==> src/rtl/utils_pkg.sv <==
// Shared core-bus types: request/response structs, response codes, master IDs.
package utils_pkg;

  typedef enum logic [1:0] {
    CB_OKAY   = 2'b00,
    CB_EXOKAY = 2'b01,
    CB_SLVERR = 2'b10,
    CB_DECERR = 2'b11
  } cb_resp_t;

  typedef enum logic {
    CB_M_INSTR = 1'b0,
    CB_M_LSU   = 1'b1
  } cb_master_id_t;

  typedef struct packed {
    logic        rd_addr_valid;
    logic [31:0] rd_addr;
    logic [1:0]  rd_size;
    logic        rd_ready;
    logic        wr_addr_valid;
    logic [31:0] wr_addr;
    logic [1:0]  wr_size;
    logic        wr_data_valid;
    logic [31:0] wr_data;
    logic [3:0]  wr_strobe;
    logic        wr_resp_ready;
  } s_cb_mosi_t;

  typedef struct packed {
    logic        rd_addr_ready;
    logic        rd_valid;
    logic [31:0] rd_data;
    cb_resp_t    rd_resp;
    logic        wr_addr_ready;
    logic        wr_data_ready;
    logic        wr_resp_valid;
    cb_resp_t    wr_resp;
  } s_cb_miso_t;

endpackage

==> src/rtl/fifo.sv <==
// Small synchronous FIFO; push while full is accepted only when a pop frees a slot in the same cycle.
module fifo #(
  parameter int unsigned SLOTS = 4,
  parameter int unsigned WIDTH = 1
) (
  input  logic             clk,
  input  logic             rst,
  input  logic             push_i,
  input  logic [WIDTH-1:0] data_i,
  input  logic             pop_i,
  output logic [WIDTH-1:0] data_o,
  output logic             full_o,
  output logic             empty_o
);

  localparam int unsigned PW = $clog2(SLOTS);

  logic [PW-1:0]    wr_ptr_q, wr_ptr_d;
  logic [PW-1:0]    rd_ptr_q, rd_ptr_d;
  logic [PW:0]      count_q, count_d;
  logic [WIDTH-1:0] mem_q [SLOTS];
  logic [WIDTH-1:0] mem_d [SLOTS];
  logic             do_push, do_pop;

  assign full_o  = (count_q == (PW+1)'(SLOTS));
  assign empty_o = (count_q == '0);
  assign data_o  = mem_q[rd_ptr_q];

  // Next pointers, occupancy and storage.
  always_comb begin
    do_pop   = pop_i && !empty_o;
    do_push  = push_i && (!full_o || do_pop);
    wr_ptr_d = wr_ptr_q;
    rd_ptr_d = rd_ptr_q;
    count_d  = count_q;
    mem_d    = mem_q;
    if (do_push) begin
      mem_d[wr_ptr_q] = data_i;
      wr_ptr_d        = wr_ptr_q + PW'(1);
    end
    if (do_pop) begin
      rd_ptr_d = rd_ptr_q + PW'(1);
    end
    if (do_push && !do_pop) begin
      count_d = count_q + (PW+1)'(1);
    end else if (do_pop && !do_push) begin
      count_d = count_q - (PW+1)'(1);
    end
  end

  // Pointer/occupancy registers; reset empties the queue.
  always_ff @(posedge clk) begin
    if (rst) begin
      wr_ptr_q <= '0;
      rd_ptr_q <= '0;
      count_q  <= '0;
    end else begin
      wr_ptr_q <= wr_ptr_d;
      rd_ptr_q <= rd_ptr_d;
      count_q  <= count_d;
    end
  end

  // Storage needs no reset; only entries between the pointers are ever read.
  always_ff @(posedge clk) begin
    mem_q <= mem_d;
  end

endmodule

==> src/rtl/cb_rd_arbiter.sv <==
// Read-channel arbiter between fetch and LSU onto one core bus, with in-order response routing.
module cb_rd_arbiter
  import utils_pkg::*;
#(
  parameter int unsigned MAX_OT_TXN = 4
) (
  input  logic       clk,
  input  logic       rst,
  input  s_cb_mosi_t instr_cb_mosi_i,
  output s_cb_miso_t instr_cb_miso_o,
  input  s_cb_mosi_t lsu_cb_mosi_i,
  output s_cb_miso_t lsu_cb_miso_o,
  output s_cb_mosi_t cb_mosi_o,
  input  s_cb_miso_t cb_miso_i,
  output logic       ot_full_o,
  output logic       resp_err_o
);

  logic          lock_q, lock_d;
  cb_master_id_t lock_id_q, lock_id_d;
  cb_master_id_t last_q, last_d;
  cb_master_id_t grant_id, head_id;
  logic [0:0]    grant_raw, head_raw;
  logic          grant_req, addr_open, addr_valid, addr_hs;
  logic          q_full, q_empty, rsp_valid, head_rd_ready, pop;
  logic          unused_instr_wr;

  assign unused_instr_wr = ^{instr_cb_mosi_i.wr_addr_valid, instr_cb_mosi_i.wr_addr,
                             instr_cb_mosi_i.wr_size, instr_cb_mosi_i.wr_data_valid,
                             instr_cb_mosi_i.wr_data, instr_cb_mosi_i.wr_strobe,
                             instr_cb_mosi_i.wr_resp_ready};

  // Response side: head ownership, pop, and the address-window gate (full is judged after pop).
  always_comb begin
    head_id       = cb_master_id_t'(head_raw);
    head_rd_ready = (head_id == CB_M_LSU) ? lsu_cb_mosi_i.rd_ready : instr_cb_mosi_i.rd_ready;
    rsp_valid     = cb_miso_i.rd_valid && !rst;
    pop           = rsp_valid && !q_empty && head_rd_ready;
    addr_open     = !rst && (!q_full || pop);
  end

  // Round-robin grant; a pending unaccepted request keeps the grant until its handshake.
  always_comb begin
    grant_id = CB_M_INSTR;
    if (lock_q && ((lock_id_q == CB_M_LSU) ? lsu_cb_mosi_i.rd_addr_valid
                                           : instr_cb_mosi_i.rd_addr_valid)) begin
      grant_id = lock_id_q;
    end else if (instr_cb_mosi_i.rd_addr_valid && lsu_cb_mosi_i.rd_addr_valid) begin
      grant_id = (last_q == CB_M_INSTR) ? CB_M_LSU : CB_M_INSTR;
    end else if (lsu_cb_mosi_i.rd_addr_valid) begin
      grant_id = CB_M_LSU;
    end
    grant_raw  = grant_id;
    grant_req  = (grant_id == CB_M_LSU) ? lsu_cb_mosi_i.rd_addr_valid
                                        : instr_cb_mosi_i.rd_addr_valid;
    addr_valid = grant_req && addr_open;
    addr_hs    = addr_valid && cb_miso_i.rd_addr_ready;
    lock_d     = grant_req && !addr_hs;
    lock_id_d  = grant_id;
    last_d     = addr_hs ? grant_id : last_q;
  end

  // Arbitration state registers.
  always_ff @(posedge clk) begin
    if (rst) begin
      lock_q    <= 1'b0;
      lock_id_q <= CB_M_INSTR;
      last_q    <= CB_M_INSTR;
    end else begin
      lock_q    <= lock_d;
      lock_id_q <= lock_id_d;
      last_q    <= last_d;
    end
  end

  fifo #(
    .SLOTS (MAX_OT_TXN),
    .WIDTH (1)
  ) u_order_q (
    .clk     (clk),
    .rst     (rst),
    .push_i  (addr_hs),
    .data_i  (grant_raw),
    .pop_i   (pop),
    .data_o  (head_raw),
    .full_o  (q_full),
    .empty_o (q_empty)
  );

  // Bus-side request mux, response demux and LSU write-channel passthrough.
  always_comb begin
    cb_mosi_o       = '0;
    instr_cb_miso_o = '0;
    lsu_cb_miso_o   = '0;

    cb_mosi_o.rd_addr_valid = addr_valid;
    cb_mosi_o.rd_addr       = (grant_id == CB_M_LSU) ? lsu_cb_mosi_i.rd_addr : instr_cb_mosi_i.rd_addr;
    cb_mosi_o.rd_size       = (grant_id == CB_M_LSU) ? lsu_cb_mosi_i.rd_size : instr_cb_mosi_i.rd_size;
    cb_mosi_o.rd_ready      = q_empty ? 1'b1 : head_rd_ready;
    cb_mosi_o.wr_addr_valid = lsu_cb_mosi_i.wr_addr_valid && !rst;
    cb_mosi_o.wr_addr       = lsu_cb_mosi_i.wr_addr;
    cb_mosi_o.wr_size       = lsu_cb_mosi_i.wr_size;
    cb_mosi_o.wr_data_valid = lsu_cb_mosi_i.wr_data_valid && !rst;
    cb_mosi_o.wr_data       = lsu_cb_mosi_i.wr_data;
    cb_mosi_o.wr_strobe     = lsu_cb_mosi_i.wr_strobe;
    cb_mosi_o.wr_resp_ready = lsu_cb_mosi_i.wr_resp_ready;

    instr_cb_miso_o.rd_addr_ready = addr_open && cb_miso_i.rd_addr_ready && (grant_id == CB_M_INSTR);
    instr_cb_miso_o.rd_valid      = rsp_valid && !q_empty && (head_id == CB_M_INSTR);
    instr_cb_miso_o.rd_data       = cb_miso_i.rd_data;
    instr_cb_miso_o.rd_resp       = cb_miso_i.rd_resp;

    lsu_cb_miso_o.rd_addr_ready = addr_open && cb_miso_i.rd_addr_ready && (grant_id == CB_M_LSU);
    lsu_cb_miso_o.rd_valid      = rsp_valid && !q_empty && (head_id == CB_M_LSU);
    lsu_cb_miso_o.rd_data       = cb_miso_i.rd_data;
    lsu_cb_miso_o.rd_resp       = cb_miso_i.rd_resp;
    lsu_cb_miso_o.wr_addr_ready = cb_miso_i.wr_addr_ready;
    lsu_cb_miso_o.wr_data_ready = cb_miso_i.wr_data_ready;
    lsu_cb_miso_o.wr_resp_valid = cb_miso_i.wr_resp_valid;
    lsu_cb_miso_o.wr_resp       = cb_miso_i.wr_resp;

    ot_full_o  = q_full && !rst;
    resp_err_o = rsp_valid && q_empty;
  end

endmodule

==> config.mk <==
export PLATFORM = asap7
export DESIGN_NAME = cb_rd_arbiter
export DESIGN_NICKNAME = d
export VERILOG_FILES = /design/src/rtl/utils_pkg.sv /design/src/rtl/fifo.sv /design/src/rtl/cb_rd_arbiter.sv
export SDC_FILE = /design/constraint.sdc
export NUM_CORES = 1
export LEC_CHECK = 0
export ABC_CLOCK_PERIOD_IN_PS = 370
export BUFFER_PORTS_ARGS = -buffer_cell BUFx3_ASAP7_75t_R
export CORE_MARGIN = 2.5
export CORE_UTILIZATION = 30
export CORNER = BC
export CTS_CLUSTER_DIAMETER = 10
export DETAILED_ROUTE_END_ITERATION = 16
export GPL_TIMING_DRIVEN = 1
export HOLD_SLACK_MARGIN = 15.0
export PLACE_DENSITY = 0.95
export SYNTH_ARGS = -nofsm -noshare
export SYNTH_HDL_FRONTEND = slang
export SYNTH_HIERARCHICAL = 1
export SYNTH_MINIMUM_KEEP_SIZE = 0
export SYNTH_SLANG_ARGS = --single-unit
==> constraint.sdc <==
# times in ps, capacitances in fF
create_clock -name clk -period 370 [get_ports clk]
set_clock_uncertainty 15 [all_clocks]
set_input_delay 37 -clock clk [delete_from_list [all_inputs] [get_ports clk]]
set_output_delay 37 -clock clk [all_outputs]
set_load 10 [all_outputs]
==> Word level (Yosys, flattened, before mapping) <==
Index checks and enable logic that the tools add are counted.
{ "word_totals": {"elab_cells": 73, "romBits": 0, "ramBits": 0, "regBits": 14, "out_inout_bits": 193, "input_bits": 261, "memories": 0, "latch_bits": 0} }
{ "classes": {"n_mux": 18, "bitwise": 4, "n_lt_le_gt_ge": 3, "mul": 0, "eq_ne": 1, "n_div": 0, "n_addsub": 4, "n_reduce_logical": 33, "shifts": 0} }
{ "op_table": {"columns": ["op", "count"], "rows": [
  ["32-bit two-way mux", 1],
  ["1-bit logical AND", 23],
  ["1-bit two-way mux", 11],
  ["3-bit >= comparator, second input constant", 2],
  ["1-bit logical NOT", 6],
  ["3-bit two-way mux", 2],
  ["2-bit inverter with 3-bit output", 2],
  ["2-bit by 1-bit adder with 2-bit output, second input constant", 2],
  ["4-bit bitwise mux", 1],
  ["3-bit by 1-bit adder with 3-bit output, second input constant", 1],
  ["3-bit equality test, second input constant", 1],
  ["3-bit logical NOT", 1],
  ["3-bit by 1-bit < comparator with 1-bit output, second input constant", 1],
  ["3-bit by 1-bit subtractor with 3-bit output, second input constant", 1],
  ["1-bit binary-select mux with 2-bit select", 1],
  ["1-bit demux with 2-bit select", 1],
  ["1-bit logical OR", 2],
  ["2-bit two-way mux", 1],
  ["1-bit inverter", 2],
  ["2-bit nonzero test", 1]
]} }

==> Depth between registers and ports, before layout <==
Gate-level depths: netlist of run 1.
{ "depth": {"word_depth": 15, "mapped_depth": 16, "depth_no_buf": 15} }

==> By module <==
Netlist of run 1, hierarchy kept.
{ "modules_own_cells": {"columns": ["mod", "area_each_um2", "cells_each", "seq_area_each_um2", "n_inst"], "rows": [
  ["cb_rd_arbiter", 22.337, 268, 0.875, 1],
  ["fifo", 9.827, 78, 3.208, 1]
]} }

==> Worst setup path before layout of run 1 <==
No wires, ideal clock.
{ "synth_timing": {"path_kind": "register -> register", "start": "register u_order_q.rd_ptr_q[1]", "end": "register u_order_q.count_q[2]", "period_less_slack_ps": 343.5, "arrival_time_ps": 313.1, "path_buffers": 1, "path_slack_ps": 26.5, "stages_incl_launch_ff": 17, "t_required_ps": 339.6, "setup_time_ps": 15.4, "cell_sequence": "DFFHQNx1 > NAND2x1 > OA211x2 > AO21x1 > AND2x2 > AO21x1 > AO21x1 > NAND2x1 > INVx1 > BUFx6f > OA21x2 > AND2x2 > FAx1 > INVx1 > AND3x1 > OA33x2 > AOI21x1"} }
{ "synth_between": {"elab_chain_cells": 14, "word_cells_on_any_way": 19, "cone_classes": "mux (5); bitwise (1); reduce/logical (13)"} }
{ "synth_rtl": {"columns": ["item", "line_no", "source"], "rows": [
  ["from (decl)", "fifo.sv:19", "logic [PW-1:0] rd_ptr_q, rd_ptr_d;"],
  ["from (signal assigned)", "fifo.sv:59", "rd_ptr_q <= rd_ptr_d;"],
  ["2-bit inverter with 3-bit output (not written as such) (*)", "fifo.sv:27", "assign data_o = mem_q[rd_ptr_q];"],
  ["1-bit binary-select mux with 2-bit select (*)", "fifo.sv:27", null],
  ["1-bit two-way mux (not written as such) (*) (2 in a row)", "fifo.sv:27", null],
  ["net head_id", "cb_rd_arbiter.sv:22", "cb_master_id_t grant_id, head_id;"],
  ["1-bit two-way mux (*)", "cb_rd_arbiter.sv:36", "head_rd_ready = (head_id == CB_M_LSU) ? lsu_cb_mosi_i.rd_ready : instr_cb_mosi_i.rd_ready;"],
  ["1-bit logical AND (*)", "cb_rd_arbiter.sv:38", "pop = rsp_valid && !q_empty && head_rd_ready;"],
  ["1-bit logical OR (*)", "cb_rd_arbiter.sv:39", "addr_open = !rst && (!q_full || pop);"],
  ["1-bit logical AND (*)", "cb_rd_arbiter.sv:39", null],
  ["1-bit logical AND (*)", "cb_rd_arbiter.sv:56", "addr_valid = grant_req && addr_open;"],
  ["1-bit logical AND (*)", "cb_rd_arbiter.sv:57", "addr_hs = addr_valid && cb_miso_i.rd_addr_ready;"],
  ["net addr_hs", "cb_rd_arbiter.sv:24", "logic grant_req, addr_open, addr_valid, addr_hs;"],
  ["1-bit logical AND (*)", "fifo.sv:32", "do_push = push_i && (!full_o || do_pop);"],
  ["1-bit logical NOT", "fifo.sv:46", "end else if (do_pop && !do_push) begin"],
  ["1-bit logical AND", "fifo.sv:46", null],
  ["2-bit nonzero test (no source line)", null, null],
  ["to (signal assigned)", "fifo.sv:60", "count_q <= count_d;"],
  ["to (decl)", "fifo.sv:20", "logic [PW:0] count_q, count_d;"]
]} }
Mark *: on every way through the listed nets, which the timed path passes. The rest lies on a longest branch. The select of a mux whose other input is x is not followed.
A chain may end at the register's enable or synchronous reset.

==> Final worst setup path of run 1 <==
Same ends and word-level chain as after synthesis.

==> results of run 1 <==
==> routing by layer <==
metal / wire [um] / global-route usage (%) / vias up
M1: - / - / 909
M2: 270 / 7.52 / 1085
M3: 363 / 7.90 / 220
M4: 395 / 8.64 / 251
M5: 222 / 6.11 / 59
M6: 42 / 1.96 / 14
M7: 16 / 0.691 / -
==> path summary, 6_finish.rpt <==
check | startpoint | endpoint | depth (start not counted) | slack [ps]
setup reg to reg | u_order_q/rd_ptr_q[1] | u_order_q/count_q[2] | 15 | 28
hold / removal | instr_cb_mosi_i[108] | lock_q | 3 | 17
setup / recovery | u_order_q/rd_ptr_q[1] | u_order_q/count_q[2] | 15 | 28
hold reg to reg | u_order_q/mem_q[3] | u_order_q/mem_q[3] | 2 | 31
==> cell type report <==
class                      instances  area [um2]
clock buffer                       4       0.335
fill                             476        69.5
inverter                          21        1.01
multi-input combinational        147        14.7
sequential                        14        4.08
tap                               74        2.16
tie                                5       0.219
timing repair buffer             126        11.0
==> cells in the final DEF, fill, tap and decap left out, types with 2 or more instances in the layout <==
master	count
BUFx3	123
AND3x1	41
AO21x2	29
INVx1	18
AND2x2	14
AO21x1	14
DFFHQNx1	14
BUFx2	6
OR3x1	6
NAND2x1	5
TIELOx1	5
AND4x1	5
OAI21x1	4
OA21x2	3
OR2x2	3
NOR2x1	3
NAND2x2	2
AND3x4	2
OA211x2	2
XNOR2x1	2
AOI21x1	2
==> registers in the layout (all words and copies together) (netlist names) <==
signal and cells:
u_order_q/mem_q 4, u_order_q/count_q 3, u_order_q/rd_ptr_q 2, u_order_q/wr_ptr_q 2, last_q 1, lock_id_q 1, lock_q 1
==> repair_timing <==
action                                 4_1_cts  5_1_grt
gates resized for setup                      0        0
endpoints found under the hold margin        3        0
hold buffers                                 3        0
==> worst max-delay path, delay by kind of cell, from the launching register on <==
| family | cells | cell delay, ps |
|---|---|---|
| flip-flops | 1 | 55 |
| AND/OR/NAND/NOR | 5 | 75 |
| AO/OA/AOI/OAI | 7 | 146 |
| buffers and inverters | 2 | 25 |
| adder cells (fa/ha/maj) | 1 | 19 |
==> cell families after synthesis <==
family / count (synthesis) / share of synthesized area (%)
xor gates and xnor gates: 4 / 2.13
other: 1 / 0.136
buffers and inverters: 184 / 41.3
AOI/OAI and AO/OA: 56 / 17.7
and+or+nand+nor: 86 / 25.4
adders and majority gates: 1 / 0.635
DFF: 14 / 12.7
==> power breakdown <==
group | internal (mW) | switching, mW | total (mW)
sequential | 0.0667 | 0.00605 | 0.0728
clock | 0.0175 | 0.0198 | 0.0373
combinational | 0.0845 | 0.115 | 0.200
total | 0.169 | 0.141 | 0.310
==> per-stage QoR <==
stage / utilization (%) / hold WS (ps) / instances
2_1_floorplan: - / 16.7 / 350
3_3_place_gp: 32.0 / 30.6 / 384
3_5_place_dp: 32.0 / 30.8 / 384
4_1_cts: 32.5 / 16.6 / 391
5_1_grt: 32.5 / 17.0 / 391
6_report: 32.5 / 16.8 / 391
==> metrics.txt, run 1 <==
Buffers on Ports between 100 and 150; VDD IR max 1970 uV; fmax 2920 MHz; Slew Limit Fails 0; Skew-Pair Late Insertion Delay 32 ps; Die Area approximately 240 um2; DR pass1 iterations 4; dpl hpwl roughly 1.2 mm; Cells after Synth 346; crit path kind flip-flop to flip-flop; setup_tns 0 ps; crit path DAT around 350 ps; Design Power roughly 0.31 mW; leakage power roughly 22 nW; Longest Clk Path Bufs 2; Final Routed Wirelength ~1.3 mm; Cell Chain, Critical Path NAND2x1 -> OA211x2 -> AO21x1 -> AND2x2 -> AO21x1 -> AO21x1 -> NAND2x1 -> INVx1 -> OA21x2 -> AND2x2 -> FAx1 -> INVx1 -> AND3x1 -> OA33x2 -> AOI21x1; async set-reset flop share out of synthesis 0%; Crit. End Element flip-flop; GRT Util Overall under 10%; Routed Antenna Nets 0; slew margin rel. between 60% and 70%; post-synth top area cell BUFx2; Die H 15.4 um; crit start category flip-flop; count of cell types in the netlist 35; Post-CTS Setup Inserts 0; vias in the first global route between 2,000 and 2,500; Finished Cell Area approximately 34 um2; most frequent cell after synthesis BUFx2; DR iter-0 viols 46; post-synthesis sequential area ratio approximately 13%; first-pass GRT wire length ~1.7 mm; final hold violations 0; yosys warns 33; DRC errors left 0; Crit path top cell by count AO21x1; setup ws final about 28 ps; Die W 15.4 um; routability cong. 0.490; via count approximately 2,500; worst endpoint required time around 380 ps; Core Region 103 um2; routed vias/inst between 6 and 7; Final Critical Period ~340 ps; Synth top area share between 30% and 40%; setup violators final 0; Post-DP Area 33.0 um2; Worst-path clk slew 20 ps; top_reg_cell synth DFFHQNx1; dpl ws 24.9 ps; clk sinks 14; layout net count between 500 and 600; crit path max-delay cell type DFFHQNx1; grt ovf 0; I/O pins approximately 450; Crit path largest cell delay about 55 ps; Seq cells post-synth 14; starting density of the core between 30% and 40%; FP Rows 37; CTS buffer count 3; n_diodes 0; Hold/Removal Path Class input pin to flip-flop; H-tree levels 1; Post-Synthesis Cell Area about 32 um2; largest net degree at the start of global routing 38; status finished, final reports clean; critical path fanouts, max 7; Synth-to-Final Area Change 4.22%; RSZ-0062 raised after global routing no; syn avg cell area 0.0930 um2; CTS tree built; max-cap violation count 0; share of layout cells above drive strength 1 about three fifths; PwrDens 9240 nW/um2; crit share post-route just over 90%; routed len/inst approximately 3.4 um; Post-synth top cells BUFx2 (157), AND3x1 (41), AO21x2 (29), INVx1 (18); dominant cells by area after synthesis BUFx2 (36%), DFFHQNx1 (13%), AND3x1 (11%); Slew @ Worst Pin approximately 120 ps; clock root cell BUFx2
No activity file was read; power rests on OpenSTA's default activity.
==> inputs of run 2 (changes only) <==
Settings changed: CORE_AREA set to 1 1 14.7 14.9, CORE_MARGIN 2.5 to unset, CORE_UTILIZATION 30 to unset, DIE_AREA set to 0 0 15.7 15.9, PLACE_DENSITY 0.95 to 0.65.
==> metrics.txt, run 2 (synthesis results as in run 1) <==
NetSw 0.140 mW (-0.82%); Core Region 188 um2 (+83%); max-cap violation count 0 (unchanged); Crit. End Element flip-flop; DR pass1 iterations 3 (-1); biggest regs u_order_q/mem_q: 4 flops, u_order_q/count_q: 3 flops; share of layout cells above drive strength 1 61.3% (+0.37 points); Filler cells 809 (+70%); hold_ws 16.7 ps (-0.180 ps); critical path fanouts, max 7 (unchanged); Post-Place Cells 414 (+7.8%); clock root cell BUFx4; VDD IR max 1440 uV (-27%); I/O pins 454 (unchanged); routed len/inst 2.79 um (-17%); starting density of the core 17.1% (-14 points); status finished, final reports clean; final hold violations 0 (unchanged); largest reg by FF count u_order_q/mem_q; crit share post-route 92.4% (about the same); routed vias/inst 6.00 (-7.6%); Hold/Removal Path Class input pin to flip-flop; H-tree levels 1 (unchanged); DRC errors left 0 (unchanged); hold path depth 4 (+1); CTS buffer count 3 (unchanged); Routed Antenna Nets 0 (unchanged); setup_tns 0 ps (unchanged); Comb pwr share 63.2% (-1.3 points); clk sinks 14 (unchanged); CTS tree built; slew margin rel. 61.1% (-1.3 points); Final Critical Period 342 ps (-0.0209 ps); Largest register FFs 4 (unchanged); Worst-path clk slew 14 ps (-6 ps); routability cong. 0.549 (+12%); FP Rows 51 (+38%); dpl hpwl 1.03 mm (-14%); Post-DP Area 34.0 um2 (+3.0%); Finished Cell Area 34.7 um2 (+3.4%); Final Routed Wirelength 1.18 mm (-10%); crit path kind flip-flop to flip-flop; GRT Util Overall 5.44% (-0.69 points); n_diodes 0 (unchanged); Internal 0.178 mW (+5.8%); worst endpoint required time 385 ps (+3 ps); final std cells w/o fill 422 (+7.9%); Die Area 250 um2 (+5.9%); Slew Limit Fails 0 (unchanged); Register Area 4.08 um2 (unchanged); Skew-Pair Late Insertion Delay 37 ps (+5 ps); Synth-to-Final Area Change 7.80%; Reg2Reg Depth 14 (-1); leakage power 22.8 nW (+1.5%); setup violators final 0 (unchanged); Post-CTS Setup Inserts 0 (unchanged); crit path DAT 357 ps (+3 ps); fmax 2920 MHz (about the same); Seq pwr share 22.7% (-0.8 points); DR iter-0 viols 29 (-37%); largest net degree at the start of global routing 37 (-2.6%); first-pass GRT wire length 1.59 mm (-7.0%); footprint of the multi-input gates 14.7 um2 (unchanged); most common cell after layout, fill and taps aside BUFx3; layout net count 583 (+0.52%); Switching Share 43.9% (-1.6 points); most frequent cells in the layout BUFx3 (125), AND3x1 (41), AO21x2 (29), INVx1 (18); Die H 15.9 um (+3.6%); Slew @ Worst Pin 124 ps (+4.26 ps); RSZ-0062 raised after global routing no; via count 2,531 (-0.28%); Clk pwr share 14.1% (+2.1 points); Buffers on Ports 121 (unchanged); Design Power 0.318 mW (+2.8%); Die W 15.7 um (+2.3%); vias in the first global route 2,419 (+0.50%); Longest Clk Path Bufs 2 (unchanged); crit start category flip-flop; PwrDens 9180 nW/um2 (-0.63%); grt ovf 0 (unchanged)
==> run 2: cell types whose count changed in the layout (fill, tap and decap cells not counted), sizes merged <==
cell	previous run	this run
BUF	130	133
==> run 2: critical path: stages, from the launching register on <==
cell	delay [ps]
DFFHQNx1	53
NAND2x1	8
OA211x2	26
AO21x1	22
AND2x2	17
AO21x1	19
AND2x2	24
OR2x2	21
OA21x2	25
AND2x2	20
FAx1	18
INVx1	15
AND3x1	16
OA33x2	25
AOI21x1	9
==> run 2: final timing paths <==
check / slack (ps) / end / start
setup / recovery: 28 / u_order_q/count_q[2] / u_order_q/rd_ptr_q[1]
hold reg to reg: 30 / u_order_q/mem_q[0] / u_order_q/mem_q[0]
hold / removal: 17 / u_order_q/count_q[2] / rst
setup reg to reg: 28 / u_order_q/count_q[2] / u_order_q/rd_ptr_q[1]
==> run 2: cell type report <==
type / instances / area share (%)
clock buffers: 4 / 1.22
inverters: 21 / 2.90
multi-input cells: 147 / 42.5
flip-flops and latches: 14 / 11.8
well taps: 102 / 8.58
tie cells: 5 / 0.631
repair buffers: 129 / 32.4
==> run 2: power groups by stage <==
stage          clock network (mW)  registers, mW  logic, mW
6_report                   0.0447         0.0724      0.201
2_1_floorplan                   0         0.0739      0.291
5_1_grt                    0.0473         0.0727      0.208
3_3_place_gp                    0         0.0742      0.201
3_5_place_dp                    0         0.0743      0.201
4_1_cts                    0.0455         0.0724      0.203
==> run 2: timing repair <==
action	in CTS	in global routing
resized for setup	0	0
hold endpoints to repair	5	0
hold buffers	4	0
==> run 2: metal layers <==
layer | GRT usage (%) | share of wire, % | wire length, um | vias to the layer above
M2 | 7.55 | 25 | 291 | 1078
M1 | - | - | - | 914
M3 | 6.89 | 27 | 323 | 216
M5 | 5.93 | 18 | 210 | 54
M6 | 2.26 | 4.0 | 47 | 12
M4 | 5.93 | 25 | 291 | 257
M7 | 0.769 | 1.2 | 14 | -
==> run 2: per-stage QoR <==
stage	utilization (%)	worst slack (ps)
2_1_floorplan	-	26.5
3_3_place_gp	18.1	23.9
3_5_place_dp	18.1	23.8
4_1_cts	18.4	28.3
5_1_grt	18.4	15.4
6_report	18.4	28.0
